[src/rtl/tx_serializer.sv]
// UART-style frame serializer: start bit, LSB-first data, parity, stop bit.
// Each bit is held for CLOCKS_PER_BIT cycles; outputs are registered.
module tx_serializer #(
    parameter int unsigned INPUT_DATA_WIDTH = 8,
    parameter int unsigned CLOCKS_PER_BIT   = 16,
    parameter int unsigned PARITY_ODD       = 0
) (
    input  logic                        clk,
    input  logic                        reset,
    input  logic [INPUT_DATA_WIDTH-1:0] tx_data,
    input  logic                        tx_valid,
    output logic                        tx_ready,
    output logic                        serial_out,
    output logic                        tx_busy,
    output logic                        tx_done
);

    localparam int unsigned CNT_W = (CLOCKS_PER_BIT > 1) ? $clog2(CLOCKS_PER_BIT) : 1;
    localparam int unsigned IDX_W = (INPUT_DATA_WIDTH > 1) ? $clog2(INPUT_DATA_WIDTH) : 1;
    localparam logic [CNT_W-1:0] CNT_LAST = CNT_W'(CLOCKS_PER_BIT - 1);
    localparam logic [IDX_W-1:0] IDX_LAST = IDX_W'(INPUT_DATA_WIDTH - 1);
    localparam logic             ODD_SEL  = (PARITY_ODD != 0);

    typedef enum logic [2:0] {
        IDLE   = 3'd0,
        START  = 3'd1,
        DATA   = 3'd2,
        PARITY = 3'd3,
        STOP   = 3'd4
    } state_t;

    state_t                      state_q, state_d;
    logic [CNT_W-1:0]            cnt_q, cnt_d;
    logic [IDX_W-1:0]            idx_q, idx_d;
    logic [INPUT_DATA_WIDTH-1:0] shreg_q, shreg_d;
    logic                        parity_q, parity_d;
    logic                        serial_d;
    logic                        done_d;
    logic                        bit_end;

    // Next-state, counters, shift register and registered-output values
    always_comb begin
        state_d  = state_q;
        cnt_d    = cnt_q;
        idx_d    = idx_q;
        shreg_d  = shreg_q;
        parity_d = parity_q;
        done_d   = 1'b0;
        serial_d = 1'b1;
        bit_end  = (cnt_q == CNT_LAST);

        if (state_q != IDLE) begin
            cnt_d = bit_end ? '0 : cnt_q + CNT_W'(1);
        end

        case (state_q)
            IDLE: begin
                if (tx_valid) begin
                    shreg_d  = tx_data;
                    parity_d = (^tx_data) ^ ODD_SEL;
                    cnt_d    = '0;
                    idx_d    = '0;
                    state_d  = START;
                end
            end
            START: begin
                if (bit_end) state_d = DATA;
            end
            DATA: begin
                if (bit_end) begin
                    shreg_d = shreg_q >> 1;
                    if (idx_q == IDX_LAST) begin
                        idx_d   = '0;
                        state_d = PARITY;
                    end else begin
                        idx_d = idx_q + IDX_W'(1);
                    end
                end
            end
            PARITY: begin
                if (bit_end) state_d = STOP;
            end
            STOP: begin
                if (bit_end) begin
                    state_d = IDLE;
                    done_d  = 1'b1;
                end
            end
            default: begin
                state_d = IDLE;
                cnt_d   = '0;
                idx_d   = '0;
            end
        endcase

        // Line value follows the state being entered so the first start cycle
        // appears right after the accepting edge.
        case (state_d)
            START:   serial_d = 1'b0;
            DATA:    serial_d = shreg_d[0];
            PARITY:  serial_d = parity_d;
            default: serial_d = 1'b1;
        endcase
    end

    always_ff @(posedge clk or negedge reset) begin
        if (!reset) begin
            state_q    <= IDLE;
            cnt_q      <= '0;
            idx_q      <= '0;
            shreg_q    <= '0;
            parity_q   <= 1'b0;
            serial_out <= 1'b1;
            tx_ready   <= 1'b1;
            tx_busy    <= 1'b0;
            tx_done    <= 1'b0;
        end else begin
            state_q    <= state_d;
            cnt_q      <= cnt_d;
            idx_q      <= idx_d;
            shreg_q    <= shreg_d;
            parity_q   <= parity_d;
            serial_out <= serial_d;
            tx_ready   <= (state_d == IDLE);
            tx_busy    <= (state_d != IDLE);
            tx_done    <= done_d;
        end
    end

    // Structural invariants of the serializer
    a_state_legal : assert property (@(posedge clk) disable iff (!reset)
        state_q inside {IDLE, START, DATA, PARITY, STOP});
    a_ready_busy : assert property (@(posedge clk) disable iff (!reset)
        tx_ready == !tx_busy);
    a_ready_idle : assert property (@(posedge clk) disable iff (!reset)
        tx_ready == (state_q == IDLE));
    a_line_high : assert property (@(posedge clk) disable iff (!reset)
        (state_q == IDLE || state_q == STOP) |-> serial_out);

endmodule

[config.mk]
export PLATFORM = asap7
export DESIGN_NAME = tx_serializer
export DESIGN_NICKNAME = d
export VERILOG_FILES = /design/src/rtl/tx_serializer.sv
export SDC_FILE = /design/constraint.sdc
export NUM_CORES = 1
export LEC_CHECK = 0
export CAP_MARGIN = 40
export CORE_MARGIN = 0.5
export CORE_UTILIZATION = 40
export CORNER = WC
export CTS_CLUSTER_SIZE = 20
export DETAILED_ROUTE_END_ITERATION = 7
export DONT_BUFFER_PORTS = 1
export SYNTH_ARGS = -nofsm -noshare
export SYNTH_HDL_FRONTEND = slang
export SYNTH_SLANG_ARGS = --single-unit
[constraint.sdc]
# times in ps, capacitances in fF
create_clock -name clk -period 897 [get_ports clk]
set_clock_uncertainty 5 [all_clocks]
set_input_delay 89.7 -clock clk [delete_from_list [all_inputs] [get_ports clk]]
set_output_delay 89.7 -clock clk [all_outputs]
set_load 2 [all_outputs]
* Yosys cells after proc, flatten, opt, wreduce, memory -nomap -nowiden *
Cells that the tools add are included.

storage, ports and cells
  memories = 0
  output and inout bits = 4
  input bits = 11
  memory bits (writable) = 0
  bits in registers = 23
  bits in latches = 0
  ROM bits = 0

operators by class
  mux-type cells = 23
  shifts and indexed selects = 0
  $mul = 0
  bitwise operators = 1
  reductions and logical operators = 10
  div/mod/pow operators = 0
  eq/ne operators = 11
  add/subtract/negate cells = 2
  $lt $le $gt $ge = 0

operator list
  kind                                                 count
  2-to-1 mux 3 bit                                     9
  2-to-1 mux 8 bit                                     2
  case mux 8 bit (2 select lines)                      1
  case mux 3 bit (5 select lines)                      1
  equality test 3 x 2 -> 1 bit, second input constant  4
  2-to-1 mux 4 bit                                     3
  case mux 3 bit (3 select lines)                      1
  case mux 4 bit (2 select lines)                      1
  XOR reduction 8 bit                                  1
  equality test 3 x 1 -> 1 bit, second input constant  2
  equality test 3 bit, second input constant           2
  logical NOT 3 bit                                    2
  AND reduction 3 bit                                  2
  nonzero test 3 bit                                   2
  adder 4 x 1 -> 4 bit, second input constant          1
  equality test 4 bit, second input constant           1
  2-to-1 mux 1 bit                                     4
  inequality test 2 bit, second input constant         2
  OR reduction 4 bit                                   1
  adder 3 x 1 -> 3 bit, second input constant          1
  case mux 1 bit (3 select lines)                      1
  OR reduction 3 bit                                   1
  nonzero test 2 bit                                   1
  inverter 1 bit                                       1

* Logic depth before layout (Yosys ltp) *
Gate-level depths: netlist of run 1.

  depth after elaboration = 6
  depth in mapped cells = 7
  depth with buffers taken out = 5

* Least setup slack after synthesis of run 1 *
No wires, ideal clock.

  path kind = register to register
  start = register cnt_q[0]
  end = register tx_ready
  data required time = 858.4 ps
  stages on the path, launching flop included = 7
  setup slack = 463.7 ps
  clock period less this slack = 433.3 ps
  data arrival time = 394.7 ps
  setup time = 33.6 ps
  cells stage by stage = DFFASRHQNx1 OR4x2 AO32x1 AO21x1 BUFx6f OR3x2 INVx4

between the ends
  word-level cells in the longest chain between the ends = 4

ends and longest elaborated chain
  element                              RTL line  RTL
  from (decl)                          33        logic [CNT_W-1:0] cnt_q, cnt_d;
  from (signal assigned)               119       cnt_q <= cnt_d;
  equality test 4 bit (*)              50        bit_end = (cnt_q == CNT_LAST);
  2-to-1 mux 3 bit (on tied branches)  -
  case mux 3 bit (5 select lines) (*)  56        case (state_q)
  net state_d[0]                       32        state_t state_q, state_d;
  logical NOT 3 bit (*)                124       tx_ready <= (state_d == IDLE);
  to (signal assigned)                 124
  to (decl)                            12        output logic tx_ready,

The timed path passes the listed nets; every way through them passes the cells marked *.
A chain may end at the register's enable or synchronous reset.

* Final worst setup path of run 1 *
  start = register state_q[1]
  end = register shreg_q[4]

between the ends
  word-level cells in the longest chain between the ends = 3

ends and longest elaborated chain
  element                                                                       RTL line  RTL
  from (decl)                                                                   32
  from (signal assigned)                                                        118       state_q <= state_d;
  equality test 3 x 2 -> 1 bit / logical NOT 3 bit (equally long branches)      56
  inequality test 2 bit (no line) / nonzero test 2 bit (equally long branches)  -
  AND reduction 3 bit (no line)                                                 -
  to (signal assigned)                                                          121       shreg_q <= shreg_d;
  to (decl)                                                                     35        logic [INPUT_DATA_WIDTH-1:0] shreg_q, shreg_d;

Several ways; a longest one is shown, not always the timed one.

==> results of run 1 <==
stage by stage:
stage | std cells | utilization (%) | total power, mW | setup WS [ps] | hold WS [ps]
after CTS | 192 | 44.5 | 0.0959 | 421 | 1.92
final | 193 | 44.6 | 0.0954 | 419 | 12.3
after global placement | 186 | 43.5 | 0.0839 | 437 | 44.5
after detailed placement | 186 | 43.5 | 0.0847 | 429 | 45.7
after floorplan | 148 | - | 0.0883 | 464 | 41.9
after global routing | 193 | 44.6 | 0.0991 | 406 | 5.73
sequential cells by signal, summed over array words and instances, names as in the netlist, 3 cells and up:
signal and cells:
cnt_q 4, idx_q 3, shreg_q 8, state_q 3
cells in the mapped netlist:
library cell  number  area share (%)
XOR2x2             1            0.86
NOR2x1            12             5.7
OR4x2              1            0.63
AOI22x1            1            0.79
AO32x1             5             3.1
BUFx3              1            0.47
AND3x1             3             1.4
OR2x2              1            0.47
NAND2x1            3             1.4
TIEHIx1            1            0.24
DFFASRHQNx1       23              47
OR5x2              1            0.71
OAI21x1            4             2.5
AND2x2             1            0.47
OAI22x1            1            0.79
INVx1             23             5.4
AND4x2             1            0.63
INVx4              1            0.47
NOR3x1             1            0.86
AO221x1            6             4.7
OR3x2              1            0.55
BUFx6f             3             2.4
OR3x1              4             1.9
OA21x2             1            0.55
XNOR2x2            9             7.8
AO21x1             5             2.4
AOI21x1            2             1.3
OA211x2            1            0.63
BUFx4f             1            0.63
AND4x1             1            0.55
BUFx2              7             2.8
final timing paths:
path	start	end	slack [ps]
worst max-delay path	state_q[1]$_DFF_PN0_	shreg_q[4]$_DFFE_PN0P_	419
worst min-delay path	tx_data[3]	shreg_q[3]$_DFFE_PN0P_	12
worst max register to register	state_q[1]$_DFF_PN0_	shreg_q[4]$_DFFE_PN0P_	419
worst min register to register	shreg_q[0]$_DFF_PN0_	shreg_q[0]$_DFF_PN0_	74
max in group asynchronous	reset	serial_out$_DFF_PN1_	780
min in group asynchronous	reset	state_q[0]$_DFF_PN0_	25
cell families after synthesis:
group,Yosys count
simple gates,30
buf+inv,36
flops,23
xor+xnor,10
other cells,1
compound gates,26
worst register-to-register path: stages (launching register included):
cell	delay [ps]
DFFASRHQNx1	142
OR5x2	105
NOR3x1	69
OR2x2	81
NOR2x1	26
AO221x1	51
power by group through the flow:
stage | sequential [mW] | clock (mW) | combinational (mW)
floorplan | 0.0443 | 0 | 0.0440
detailed placement | 0.0472 | 0 | 0.0375
global route | 0.0473 | 0.0116 | 0.0402
global placement | 0.0470 | 0 | 0.0369
finish | 0.0465 | 0.0107 | 0.0382
CTS | 0.0465 | 0.0112 | 0.0382
what timing repair did:
action	CTS	global route
hold buffers	2	1
setup endpoints to repair	0	0
endpoints found under the hold margin	24	1
per-layer routing:
metal,up-vias,GRT usage (%),part of all wire [%]
M1,420,-,-
M2,637,13.1,39
M3,43,12.0,51
M4,14,1.97,6.7
M5,0,1.99,3.0
M6,0,0,0
M7,-,0,0
layout make-up:
| type | instances | area, sq um | share of cell area (%) |
|---|---|---|---|
| Multi-Input combinational cell | 66 | 7.54 | 37.1 |
| Clock buffer | 3 | 0.219 | 1.08 |
| Inverter | 24 | 1.09 | 5.38 |
| Clock inverter | 1 | 0.0875 | 0.430 |
| Timing Repair Buffer | 3 | 0.219 | 1.08 |
| Sequential cell | 23 | 8.72 | 42.9 |
| Tap cell | 50 | 1.46 | 7.17 |
| Tie cell | 23 | 1.01 | 4.95 |
==> results.txt, run 1 <==
Gate power share -> 40.0%
Worst path max stage delay -> 142 ps
Core Box Area -> 45.6 sq um
Pre-antenna DRT Iters -> 2
vias in the first global route -> 1,049
CP Depth -> 5
crit path max fanout -> 11
max-slew violation count -> 0
Worst-Margin Slew -> 159 ps
Post-DP HPWL -> 197 microns
synth warn -> 1
Sw Ratio -> 37.1%
synth-to-layout area growth -> 9.67%
Num CTS Buffers -> 3
total of fill cells in the finished design -> 236
Post-DRT Antenna Nets -> 0
routed len/inst -> 1.40 microns
largest family of logic cells by synthesized area -> compound AO/OA/AOI/OAI gates
Post-CTS Setup Bufs -> 0
max_cap viols -> 0
most frequent cells in the layout -> INVx1 (23), DFFASRHQNx1 (23), TIEHIx1 (23)
f_max -> 2090 MHz
routed wl M3 -> 137 microns
Int Pwr -> 0.0599 mW
total global-route track usage -> 5.96%
first-pass GRT wire length -> 448 microns
worst min-delay path class -> in2reg
row count -> 25
Initial Utilization -> 40.7%
area of all placed cells without fillers -> 20.3 sq um
GPL Wtd Cong -> 0.490
cells on worst reg2reg path -> 5
# H-tree levels -> 1
Clock power frac -> 11.2%
CTS root buffer -> BUFx2
family with the most delay on the worst path -> simple AND/OR/NAND/NOR gates
Port Buffers -> 0
Simple-Gate Fraction of Synth Area -> 15.3%
Syn Area/Cell -> 0.147 sq um
insertion delay to the later sink of the worst-skew pair -> 73 ps
Die Y -> 7.81 microns
largest net degree at the start of global routing -> 24
share of layout cells above drive strength 1 -> 18.2%
critical path's slowest cell -> DFFASRHQNx1
Via-to-Cell Ratio -> 5.77
area fraction in compound gates after synthesis -> 16.7%
Seq pwr share -> 48.8%
Pwr per Cell Area -> 4690 mW/mm^2
final hold violation count -> 0
Final nets -> 155
CTS tree -> built
Max IR drop VDD -> 731 uV
Cells after Synth -> 126
Arrival @ worst endpoint -> 545 ps
hold depth -> 1
global route overflow -> 0
Tmin final -> 478 ps
Cell variety after synth -> 31
DRT iter0 DRCs -> 80
Placed Area -> 19.8 sq um
post-route clock period utilization -> 53.3%
WS Path Type -> reg2reg
Via Count -> 1,114
register area share after synthesis -> 47.0%
Top-Level Pins -> 15
fraction of the mapped netlist area in adder cells -> 0%
worst path cell trace -> OR5x2, NOR3x1, OR2x2, NOR2x1, AO221x1
RSZ-0062 raised after global routing -> no
Clock Path Buffers -> 2
relative slew slack -> 50.2%
M2 wire length -> 106 microns
XOR/XNOR Fraction of Synth Area -> 8.65%
Residual DRC -> 0
post-detailed-routing wire length -> 270 microns
P_leak -> 156 nW
worst path required time -> 964 ps
Psw -> 0.0354 mW
Die W -> 7.81 microns
CTS clk-pin slew, worst paths -> 65 ps
Buf/Inv on CP -> 0
Synth Register Bits -> 23
nature of the critical path startpoint -> register
total die area -> 61.0 sq um
CTS sink count -> 23
outcome -> finished, final reports clean
M4 Wirelength -> 18 microns
Resized cells post-CTS -> 0
Cell Area, Synth -> 18.5 sq um
Final Setup Violations -> 0
CP endpoint kind -> register
# diodes -> 0
post-route setup TNS -> 0 ps
(Power assumes the default switching activity.)
==> run 2, diff against run 1 <==
clock period = 460 ps   (was 897 ps; I/O delays follow)
==> run 2 against run 1 <==
Effect of this change:
- sequential share of layout area shrank 3.6 points
- critical path depth grew 2
- sequential power is 84% higher
- die area unchanged
- cell count increased by 12%
- power increased by 110%
- first-iteration DRC count shrank 57%
- utilization increased by 4.1 points
- clock power increased by 140%
- via count is 8.4% higher
- routed wire length up 7.8%
==> results.txt, run 2 (same netlist as run 1, synthesis figures left out) <==
outcome -> finished, final reports clean (unchanged)
global route overflow -> 0 (unchanged)
Arrival @ worst endpoint -> 510 ps (was 545 ps)
routed wl M3 -> 153 microns (was 137 microns)
Post-CTS Setup Bufs -> 0 (unchanged)
most common cell after layout, fill and taps aside -> BUFx2
crit path max fanout -> 7 (was 11)
Sw Ratio -> 35.5% (was 37.1%)
final hold violation count -> 0 (unchanged)
Top-Level Pins -> 15 (unchanged)
max-slew violation count -> 0 (unchanged)
Pwr Total -> 0.200 mW (was 0.0954 mW)
synth-to-layout area growth -> 19.7% (was 9.67%)
Initial Utilization -> 40.7% (unchanged)
share of layout cells above drive strength 1 -> 29.9% (was 18.2%)
Residual DRC -> 0 (unchanged)
Tmin final -> 444 ps (was 478 ps)
area of all placed cells without fillers -> 22.2 sq um (was 20.3 sq um)
Final Setup Violations -> 0 (unchanged)
P_leak -> 185 nW (was 156 nW)
most frequent cells in the layout -> BUFx2 (30), INVx1 (23), DFFASRHQNx1 (23), TIEHIx1 (23), NOR2x1 (12) (was INVx1 (23), DFFASRHQNx1 (23), TIEHIx1 (23))
nature of the critical path startpoint -> register (unchanged)
Gate power share -> 44.2% (was 40.0%)
CTS tree -> built (unchanged)
pre-CTS setup slack -> 28.3 ps (was 429 ps)
Post-DP HPWL -> 214 microns (was 197 microns)
CTS clk-pin slew, worst paths -> 60 ps (was 65 ps)
Largest register FFs -> 8 (unchanged)
total die area -> 61.0 sq um (unchanged)
largest reg by FF count -> shreg_q (unchanged)
total global-route track usage -> 6.70% (was 5.96%)
CP endpoint kind -> register (unchanged)
Num CTS Buffers -> 3 (unchanged)
Die W -> 7.81 microns (unchanged)
Pwr per Cell Area -> 8990 mW/mm^2 (was 4690 mW/mm^2)
Post-DRT Antenna Nets -> 0 (unchanged)
Via-to-Cell Ratio -> 5.57 (was 5.77)
post-detailed-routing wire length -> 291 microns (was 270 microns)
routed len/inst -> 1.34 microns (was 1.40 microns)
Clock Path Buffers -> 2 (unchanged)
Final nets -> 179 (was 155)
post-route setup TNS -> 0 ps (unchanged)
vias in the first global route -> 1,215 (was 1,049)
M4 Wirelength -> 19 microns (was 18 microns)
relative slew slack -> 50.2% (about the same)
# diodes -> 0 (unchanged)
post-route clock period utilization -> 96.5% (was 53.3%)
Seq pwr share -> 42.8% (was 48.8%)
insertion delay to the later sink of the worst-skew pair -> 72 ps (was 73 ps)
row count -> 25 (unchanged)
f_max -> 2250 MHz (was 2090 MHz)
max_cap viols -> 0 (unchanged)
# H-tree levels -> 1 (unchanged)
Port Buffers -> 0 (unchanged)
Core Box Area -> 45.6 sq um (unchanged)
Via Count -> 1,208 (was 1,114)
worst path required time -> 526 ps (was 964 ps)
first-pass GRT wire length -> 506 microns (was 448 microns)
final worst setup slack -> 15.9 ps (was 419 ps)
WS Path Type -> reg2reg (unchanged)
RSZ-0062 raised after global routing -> no (unchanged)
Worst-Margin Slew -> 159 ps (about the same)
CTS root buffer -> BUFx2 (unchanged)
CTS sink count -> 23 (unchanged)
GPL Wtd Cong -> 0.489 (was 0.490)
Psw -> 0.0709 mW (was 0.0354 mW)
Regs by FF count -> shreg_q (8), cnt_q (4) (unchanged)
worst min-delay path class -> in2async (was in2reg)
Clock power frac -> 13.1% (was 11.2%)
Placed Area -> 20.3 sq um (was 19.8 sq um)
DRT iter0 DRCs -> 34 (was 80)
Pre-antenna DRT Iters -> 2 (unchanged)
M2 wire length -> 111 microns (was 106 microns)
Die Y -> 7.81 microns (unchanged)
largest net degree at the start of global routing -> 24 (unchanged)
Int Pwr -> 0.129 mW (was 0.0599 mW)
Max IR drop VDD -> 1700 uV (was 731 uV)
-- run 2: cell count changes in the layout (fill, tap and decap cells not counted), sizes merged --
cell / previous run / this run
BUF: 6 / 31
INV: 25 / 24
-- run 2: final timing paths --
kind	from	to	slack (ps)	cells after the start
worst min-delay path	reset	tx_busy$_DFF_PN0_	4	2
max in group asynchronous	reset	serial_out$_DFF_PN1_	360	2
worst max register to register	cnt_q[1]$_DFF_PN0_	shreg_q[7]$_DFFE_PN0P_	16	7
min in group clk	tx_valid	serial_out$_DFF_PN1_	12	3
worst max-delay path	cnt_q[1]$_DFF_PN0_	shreg_q[7]$_DFFE_PN0P_	16	7
worst min register to register	shreg_q[0]$_DFF_PN0_	shreg_q[0]$_DFF_PN0_	73	1
-- run 2: through the flow --
step                      std cells  hold WS (ps)  util [%]
after floorplan                 148         -1.84         -
after global placement          193          1.31      44.6
after detailed placement        193         0.500      44.6
after CTS                       216          1.26      48.6
after global routing            217          5.70      48.7
final                           217          4.16      48.7
-- run 2: critical path, stage by stage (launching register included) --
cell and delay, ps:
DFFASRHQNx1 132, OR5x2 95, NOR3x1 52, BUFx2 54
OR3x1 28, INVx1 12, AO21x1 34, BUFx2 30
-- run 2: area by class of cell --
type	instances	area, sq um
Inverter	24	1.09
Tie cell	23	1.01
Timing Repair Buffer	27	1.97
Sequential cell	23	8.72
Clock buffer	4	0.423
Multi-Input combinational cell	66	7.54
Fill cell	242	23.4
Tap cell	50	1.46
-- run 2: layer usage --
layer  GRT usage, %  vias up  share of wire (%)
M7                0        -                  0
M5             1.69        0                2.4
M1                -      468                  -
M4             2.04       13                6.5
M6                0        0                  0
M3             14.2       59                 53
M2             14.5      668                 38
-- run 2: power by group through the flow --
stage                     Sequential [mW]  Clock [mW]  Combinational [mW]
after floorplan                    0.0864           0              0.0857
after global placement             0.0865           0              0.0816
after detailed placement           0.0868           0              0.0835
after CTS                          0.0855      0.0268              0.0878
after global routing               0.0869      0.0281              0.0929
final                              0.0854      0.0261              0.0882
-- run 2: repair_timing --
| action | 4_1_cts | 5_1_grt |
|---|---|---|
| gates resized for setup | 0 | 0 |
| hold buffers | 19 | 1 |
| hold endpoints to repair | 35 | 2 |
==> run 3, diff against run 2 <==
CTS_BUF_LIST = BUFx8_ASAP7_75t_R   (was not set)
==> run 3 against run 2 <==
Effect of this change:
- the flow now finishes with violations (hold timing)
- clock power grew 23%
- hold slack lost 4.5 ps
- power grew 1.9%
- utilization shrank 1.2 points
- critical path depth shrank 2
- critical endpoint is now tx_ready$_DFF_PN1_
==> results.txt, run 3 (same netlist as run 1, synthesis figures left out) <==
WS Path Type -> reg2reg (unchanged)
worst r2r dst -> tx_ready$_DFF_PN1_ (was shreg_q[7]$_DFFE_PN0P_)
Pre-antenna DRT Iters -> 2 (unchanged)
vias in the first global route -> 1,165 (was 1,215)
crit path max fanout -> 7 (unchanged)
insertion delay to the later sink of the worst-skew pair -> 64 ps (was 72 ps)
CTS root buffer -> BUFx8 (was BUFx2)
M4 Wirelength -> 21 microns (was 19 microns)
# H-tree levels -> 1 (unchanged)
row count -> 25 (unchanged)
R2R Setup Slk -> 25 ps (was 16 ps)
Post-DP HPWL -> 214 microns (unchanged)
Initial Utilization -> 40.7% (unchanged)
CTS clk-pin slew, worst paths -> 25 ps (was 60 ps)
Tmin final -> 435 ps (was 444 ps)
largest net degree at the start of global routing -> 24 (unchanged)
Top-Level Pins -> 15 (unchanged)
max_cap viols -> 0 (unchanged)
Final nets -> 169 (was 179)
relative slew slack -> 50.5% (was 50.2%)
cells on worst reg2reg path -> 5 (was 7)
CP endpoint kind -> register (unchanged)
post-route setup TNS -> 0 ps (unchanged)
routed wl M3 -> 142 microns (was 153 microns)
total global-route track usage -> 6.50% (was 6.70%)
total of fill cells in the finished design -> 236 (was 242)
DRT iter0 DRCs -> 47 (was 34)
Num CTS Buffers -> 3 (unchanged)
P_leak -> 178 nW (was 185 nW)
Via-to-Cell Ratio -> 5.71 (was 5.57)
Pwr Total -> 0.204 mW (was 0.200 mW)
largest reg by FF count -> shreg_q (unchanged)
Largest register FFs -> 8 (unchanged)
global route overflow -> 0 (unchanged)
GPL Wtd Cong -> 0.489 (unchanged)
max-slew violation count -> 0 (unchanged)
reg2reg start -> cnt_q[1]$_DFF_PN0_ (unchanged)
# diodes -> 0 (unchanged)
Die Y -> 7.81 microns (unchanged)
final hold violation count -> 4 (was 0)
nature of the critical path startpoint -> register (unchanged)
M2 wire length -> 108 microns (was 111 microns)
post-route clock period utilization -> 94.6% (was 96.5%)
failing checks -> hold timing
worst hold slack -> -0.359 ps (was 4.16 ps)
f_max -> 2300 MHz (was 2250 MHz)
synth-to-layout area growth -> 16.7% (was 19.7%)
Core Box Area -> 45.6 sq um (unchanged)
area of the multi-input gates -> 7.54 sq um (unchanged)
Residual DRC -> 0 (unchanged)
most frequent cells in the layout -> INVx1 (23), DFFASRHQNx1 (23), TIEHIx1 (23) (was BUFx2 (30), INVx1 (23), DFFASRHQNx1 (23), TIEHIx1 (23), NOR2x1 (12))
Regs by FF count -> shreg_q (8), cnt_q (4) (unchanged)
outcome -> finished with violations (was finished, final reports clean)
Port Buffers -> 0 (unchanged)
share of layout cells above drive strength 1 -> 25.5% (was 29.9%)
post-detailed-routing wire length -> 282 microns (was 291 microns)
RSZ-0062 raised after global routing -> no (unchanged)
total die area -> 61.0 sq um (unchanged)
CTS tree -> built (unchanged)
Final Setup Violations -> 0 (unchanged)
Die W -> 7.81 microns (unchanged)
Post-DRT Antenna Nets -> 0 (unchanged)
Via Count -> 1,183 (was 1,208)
Pwr per Cell Area -> 9410 mW/mm^2 (was 8990 mW/mm^2)
Max IR drop VDD -> 1740 uV (was 1700 uV)
routed len/inst -> 1.36 microns (was 1.34 microns)
Clock Path Buffers -> 2 (unchanged)
Resized cells post-CTS -> 0 (unchanged)
CTS sink count -> 23 (unchanged)
worst path required time -> 493 ps (was 526 ps)
first-pass GRT wire length -> 490 microns (was 506 microns)
Arrival @ worst endpoint -> 469 ps (was 510 ps)
worst min-delay path class -> in2async (unchanged)
FF/Latch Area -> 8.72 sq um (unchanged)
Worst-Margin Slew -> 158 ps (was 159 ps)
## run 3: changes by cell type in the layout (fill, tap and decap cells not counted), sizes merged
| cell | delta |
|---|---|
| BUF | -11 |
| INV | +1 |
## run 3: area by class of cell
class	instances	area share, %
Clock buffer	3	2.43
Multi-Input combinational cell	66	34.8
Inverter	24	5.05
Tie cell	23	4.65
Tap cell	50	6.74
Clock inverter	1	0.270
Timing Repair Buffer	17	5.73
Sequential cell	23	40.3
## run 3: worst max-delay path by stage
stage / cells after the start / end / slack [ps] / from
after floorplan: 6 / tx_ready$_DFF_PN1_ / 27 / cnt_q[0]$_DFF_PN0_
after global placement: 5 / tx_ready$_DFF_PN1_ / 31 / cnt_q[1]$_DFF_PN0_
after detailed placement: 5 / tx_ready$_DFF_PN1_ / 28 / cnt_q[1]$_DFF_PN0_
after CTS: 5 / tx_ready$_DFF_PN1_ / 26 / cnt_q[1]$_DFF_PN0_
after global routing: 5 / tx_ready$_DFF_PN1_ / 14 / cnt_q[1]$_DFF_PN0_
final: 5 / tx_ready$_DFF_PN1_ / 25 / cnt_q[1]$_DFF_PN0_
## run 3: report_power, final
part	leakage (nW)	total (mW)	internal, mW	switching, mW
Combinational	115	0.0856	0.0428	0.0426
Clock	10.6	0.0321	0.0178	0.0143
Sequential	52.4	0.0859	0.0721	0.0137
## run 3: repair_timing
action / 4_1_cts / 5_1_grt
setup buffers: 0 / 0
hold buffers: 10 / 0
hold endpoints to repair: 32 / 0
## run 3: per-layer routing
| layer | global-route usage [%] | part of all wire, % | up-vias |
|---|---|---|---|
| M1 | - | - | 448 |
| M2 | 14.6 | 38 | 661 |
| M3 | 13.1 | 50 | 60 |
| M4 | 1.90 | 7.4 | 14 |
| M5 | 2.21 | 3.2 | 0 |
| M6 | 0 | 0 | 0 |
| M7 | 0 | 0 | - |
## run 3: worst max-delay path, cell delays in order (launching register included)
cell	delay, ps
DFFASRHQNx1	122
OR4x2	96
AO32x1	56
AO21x1	50
OR3x2	67
INVx4	12
## run 3: through the flow
step | setup slack, ps | cell area, sq um | hold slack [ps] | utilization (%) | std cells
2_1_floorplan | 26.7 | 19.5 | -1.84 | - | 148
3_3_place_gp | 31.0 | 20.3 | 1.31 | 44.6 | 193
3_5_place_dp | 28.3 | 20.3 | 0.500 | 44.6 | 193
4_1_cts | 25.9 | 21.6 | 2.26 | 47.5 | 207
5_1_grt | 14.3 | 21.6 | 4.82 | 47.5 | 207
6_report | 24.7 | 21.6 | -0.359 | 47.5 | 207
